## config.mk

```make
export PLATFORM = ihp-sg13g2
export DESIGN_NAME = dmem_responder
export DESIGN_NICKNAME = d
export VERILOG_FILES = /design/src/rtl/dmem_responder.sv
export SDC_FILE = /design/constraint.sdc
export NUM_CORES = 2
export LEC_CHECK = 0
export BUFFER_PORTS_ARGS = -buffer_cell sg13g2_buf_2
export CAP_MARGIN = 30
export CORE_UTILIZATION = 40
export DETAILED_ROUTE_END_ITERATION = 6
export SLEW_MARGIN = 20
export SYNTH_ARGS = -nofsm -noshare
export SYNTH_HDL_FRONTEND = slang
export SYNTH_SLANG_ARGS = --single-unit
```

## constraint.sdc

```tcl
create_clock -name Clk -period 2.46 [get_ports Clk]
set_clock_uncertainty 0.15 [all_clocks]
set_input_delay 0.246 -clock Clk [delete_from_list [all_inputs] [get_ports Clk]]
set_output_delay 0.246 -clock Clk [all_outputs]
set_load 0.1 [all_outputs]
```

## src/rtl/dmem_responder.sv

```systemverilog
// Multi-cycle data-memory responder: accepts one load/store, waits LATENCY cycles, then pulses Ready.
// Optional byte-lane store enables are compiled in with `define DMEM_BYTE_EN.
module dmem_responder #(
    parameter int ADDR_BITS = 6,
    parameter int LATENCY   = 2
) (
    input  logic        Clk,
    input  logic        Rst_n,
    input  logic        Req,
    input  logic        WE,
    input  logic [31:0] Addr,
    input  logic [31:0] DataIn,
`ifdef DMEM_BYTE_EN
    input  logic [3:0]  ByteEn,
`endif
    output logic        Ready,
    output logic [31:0] DataOut,
    output logic        Busy,
    output logic        AddrErr
);

    localparam int DEPTH = 2 ** ADDR_BITS;

    typedef enum logic [1:0] {
        S_IDLE,
        S_WAIT,
        S_RESP
    } state_t;

    state_t                 state_q, state_d;
    logic [3:0]             cnt_q;
    logic                   we_q;
    logic [ADDR_BITS+1:0]   addr_q;
    logic [31:0]            din_q;
    logic [3:0]             lane_en;
    logic                   accept;
    logic                   access;
    logic                   misaligned;
    logic [ADDR_BITS-1:0]   idx;
    logic [31:0]            rd_word;
    logic [31:0]            merged;
    logic                   mem_we;
    logic [31:0]            mem [DEPTH];

    // Upper address bits alias by design; they are intentionally dropped.
    logic                   addr_hi_unused;
    assign addr_hi_unused = ^Addr[31:ADDR_BITS+2];

`ifdef DMEM_BYTE_EN
    logic [3:0] be_q;
    always_ff @(posedge Clk or negedge Rst_n) begin
        if (!Rst_n)      be_q <= 4'h0;
        else if (accept) be_q <= ByteEn;
    end
    assign lane_en = be_q;
`else
    assign lane_en = 4'hF;
`endif

    assign idx        = addr_q[ADDR_BITS+1:2];
    assign misaligned = |addr_q[1:0];
    assign rd_word    = mem[idx];
    assign mem_we     = access && we_q && !misaligned;
    assign Ready      = (state_q == S_RESP);
    assign Busy       = (state_q != S_IDLE);

    // NOTE: sequential state uses non-blocking (<=) so every register samples pre-edge values.
    always_ff @(posedge Clk or negedge Rst_n) begin
        if (!Rst_n) state_q <= S_IDLE;
        else        state_q <= state_d;
    end

    // NOTE: every output of this block gets a default first, so no path leaves one unassigned (no latch).
    always_comb begin
        state_d = state_q;
        accept  = 1'b0;
        access  = 1'b0;
        case (state_q)
            S_IDLE: if (Req) begin
                accept  = 1'b1;
                state_d = S_WAIT;
            end
            S_WAIT: if (cnt_q == 4'd0) begin
                access  = 1'b1;
                state_d = S_RESP;
            end
            S_RESP:  state_d = S_IDLE;
            default: state_d = S_IDLE;
        endcase
    end

    always_comb begin
        merged = rd_word;
        for (int b = 0; b < 4; b++) begin
            if (lane_en[b]) merged[8*b +: 8] = din_q[8*b +: 8];
        end
    end

    always_ff @(posedge Clk or negedge Rst_n) begin
        if (!Rst_n) begin
            cnt_q   <= 4'd0;
            we_q    <= 1'b0;
            addr_q  <= '0;
            din_q   <= 32'h0;
            DataOut <= 32'h0;
            AddrErr <= 1'b0;
        end else if (accept) begin
            cnt_q  <= 4'(LATENCY);
            we_q   <= WE;
            addr_q <= Addr[ADDR_BITS+1:0];
            din_q  <= DataIn;
        end else if (access) begin
            AddrErr <= misaligned;
            if (misaligned) DataOut <= 32'h0;
            else if (we_q)  DataOut <= merged;
            else            DataOut <= rd_word;
        end else if (state_q == S_WAIT) begin
            cnt_q <= cnt_q - 4'd1;
        end
    end

    // NOTE: the array is deliberately not reset; contents survive Rst_n like a real RAM.
    always_ff @(posedge Clk) begin
        if (mem_we) mem[idx] <= merged;
    end

endmodule

```

==> metrics.md <==
| Metric | Value |
|---|---|
| Status | `complete, but fails checks` |
| Failing checks | `max-fanout violations` |
| Vias in the first global route | `70500` |
| Reg2Reg Capture Point | `mem[10][17]` |
| Number of port buffers | `78` |
| Setup Viol. Count Final | `0` |
| P_leak | `17000 nW` |
| R2r startpoint | `addr_q[7]` |
| Drt wl/cell | `between 40 and 50 um` |
| Die Y | `719 um` |
| Clock Sink Count | `around 2100` |
| Most common library cells after synthesis | `mux2_1 (2419), dfrbpq_1 (2128), a22oi_1 (419)` |
| R2r worst-path depth | `7` |
| R2R setup slack | `0.08 ns` |
| HPWL Detailed | `362000 um` |
| Highest clock rate | `0.420 GHz` |
| CP endpoint kind | `flip-flop` |
| Final setup TNS | `0 ns` |
| Worst Tran Pin Value | `0.712 ns` |
| Peak fanout along the critical path | `8` |
| Synth Instances | `7189` |
| DR pass1 iterations | `5` |
| Worst slew margin | `71.6%` |
| Sequential power share | `46.3%` |
| Max-fanout violation count | `1` |
| Top-area cell type share of the netlist area | `between 50% and 60%` |
| Synth Cell Area | `187000 um2` |
| Share of layout cells above drive strength 1 | `11.6%` |
| RSZ-0062 raised after global routing | `no` |
| Post-route ant nets | `0` |
| Die area | `~520000 um2` |
| Max Buffers Root-to-Sink | `4` |
| Crit start category | `flip-flop` |
| Worst EP required | `2.66 ns` |
| #FFs+latches synth | `2128` |
| Count leader, synth | `mux2_1` |
| Power Internal | `81.7 mW` |
| Synth Flop Type | `dfrbpq_1` |
| Final Cycle Share | `between 90% and 100%` |
| Hold Path Class | `reg2reg` |
| Worst-Skew Late Latency | `0.47 ns` |
| Sequential area share after synthesis | `55.7%` |
| Antenna violations before repair | `2` |
| Largest net degree at the start of global routing | `17` |
| Worst Hold Depth | `2` |
| Routed vias/inst | `6.53` |
| Clock power frac | `30.2%` |
| HP Start | `cnt_q[3]` |
| Nets | `10400` |
| Row Count | `180` |
| Worst hold slack | `between 0.1 and 0.15 ns` |
| Top post-synthesis cells by area | `dfrbpq_1 (56%), mux2_1 (23%), buf_16 (4.6%), mux4_1 (2.9%), a22oi_1 (2.4%)` |
| Worst Path Arrival | `about 2.6 ns` |
| Syn avg cell area | `26.1 um2` |
| Routability cong. | `0.485` |
| Cts bufs inserted | `347` |
| Psw | `29.4 mW` |
| Tapcells | `0` |
| Starting density of the core | `between 40% and 50%` |
| # diodes | `0` |
| Clock period minus worst slack | `2.38 ns` |
| Hold EP | `cnt_q[3]` |
| Final-report hold violation count | `0` |
| Synth Warn # | `1` |
| Area occupied by multi-input gates | `65800 um2` |
| Slew Viols, Final | `0` |
| # Max-Cap Violations | `0` |
| Worst VDD drop | `a little over 0.01 V` |
| DRT Wirelength | `between 400000 and 500000 um` |
| Logic pwr share | `23.5%` |
| Clock root cell | `buf_16` |
| Post-route DRC | `0` |
| Fill cell count | `25200` |
| First-pass GRT wire length | `667000 um` |
| Chip Width | `between 700 and 800 um` |
| Clk slew on worst S/H paths | `0.03 ns` |
| Switching fraction of total power | `26.5%` |
| Initial detailed-routing violation count | `4937` |
| Tot GR Track Use | `11.7%` |
| Vias | `67400` |
| Worst Path Class, Setup | `reg2reg` |
| Htree depth | `6` |
| I/O pin count | `around 100` |
| Power Density | `506 nW/um2` |
| Final cell count without fillers | `10300` |
| Cell Count Post-Placement | `9868` |
| Area grow syn2layout | `17.1%` |
| Final core occ | `47.2%` |
| Area leader, netlist | `dfrbpq_1` |
| Sequential Area | `104000 um2` |
| CTS tree | `built` |
| Cell variety after synth | `38` |
| Total grt overflow | `0` |
| Core box area | `465000 um2` |
## layout make-up
class	instances	area share (%)
clock buffer	377	7.79
inverter	28	0.0719
multi-input combinational	4161	30.0
sequential	2128	47.5
tie	2048	6.77
timing repair buffer	1568	7.87
## logic make-up after synthesis
| group | after synthesis | share of synthesized area (%) |
|---|---|---|
| multiplexers | 2560 | 26.3 |
| flip-flops | 2128 | 55.7 |
| AO/OA/AOI/OAI | 1088 | 6.38 |
| buffers and inverters | 899 | 9.22 |
| AND/OR/NAND/NOR | 512 | 2.44 |
| XOR/XNOR | 1 | 0.00775 |
| other | 1 | 0.00387 |
## what timing repair did
item | CTS | global route
setup buffers | 2 | 6
setup endpoints to repair | 20 | 10
endpoints found under the hold margin | 46 | 10
hold buffers | 47 | 10
pin swaps | 2 | 2
resized for setup | 2 | 1
## flip-flops by register name (all words and copies together), names as in the netlist
| name | cells |
|---|---|
| state_q | 2 |
| addr_q | 8 |
| din_q | 32 |
| cnt_q | 4 |
| we_q | 1 |
| mem | 2048 |
| AddrErr | 1 |
| DataOut | 32 |
## routing by layer
metal   up-vias  track usage [%]  routed length, um  share of wire (%)
Metal5        -           0.0241                991               0.20
Metal4       76            0.700              19300                4.0
Metal3     1951             20.2             229000                 47
Metal2    32900             26.2             235000                 49
Metal1    32400                -                  -                  -
## cells in the final DEF (no fill, tap or decap)
cell type and n:
nand2b_2 1, mux4_1 141, inv_1 27, nor2_1 113
nor2b_2 1, buf_1 778, dfrbpq_1 2126, nor3_1 12
a221oi_1 226, xnor2_1 1, nand2_2 8, and3_2 1
and4_1 3, buf_16 387, nor2b_1 16, nor2_2 64
nand3b_1 7, mux2_1 2419, inv_4 1, dfrbpq_2 2
nand4_1 27, nand3_1 27, and3_1 5, dlygate4sd3_1 57
a22oi_1 419, nor4_1 14, nor4_2 1, nand2_1 99
buf_4 145, a21oi_1 164, buf_2 379, tiehi 2048
buf_8 199, and2_1 43, o21ai_1 252, nor3_2 2
or3_1 1, or2_1 10, nand2b_1 57, a21o_1 27
## how the worst max path moves through the flow
stage / startpoint / end / slack (ns) / depth (start not counted)
6_report: addr_q[7] / mem[10][17] / 0.08 / 7
5_1_grt: addr_q[3] / mem[34][26] / 0.005 / 9
4_1_cts: addr_q[3] / mem[34][27] / 0.04 / 9
3_5_place_dp: addr_q[4] / mem[38][26] / -0.03 / 8
3_3_place_gp: addr_q[2] / DataOut[21] / 0.002 / 12
2_1_floorplan: cnt_q[0] / mem[29][10] / 0.81 / 13
## power by group through the flow
| stage | logic, mW | registers (mW) | clock network (mW) |
|---|---|---|---|
| 5_1_grt | 27.4 | 51.6 | 34.7 |
| 3_3_place_gp | 25.2 | 51.7 | 0 |
| 6_report | 26.1 | 51.4 | 33.6 |
| 4_1_cts | 25.5 | 51.4 | 33.4 |
| 3_5_place_dp | 25.4 | 51.8 | 0 |
| 2_1_floorplan | 15.5 | 51.2 | 0 |
## critical path, stage by stage (launching register included)
cell and delay (ns):
dfrbpq_1 0.28, nor2_1 0.21, nand2_1 0.63, buf_2 0.27, nor2_2 0.11, buf_2 0.19, buf_2 0.22, mux2_1 0.20
## stage by stage
stage	setup WS (ns)	power [mW]	cell area, um2
finish	0.0777	111	219000
global route	0.00504	114	219000
CTS	0.0445	110	219000
detailed placement	-0.0287	77.2	201000
global placement	0.00214	76.9	201000
floorplan	0.814	66.6	202000
(Power assumes the default switching activity.)
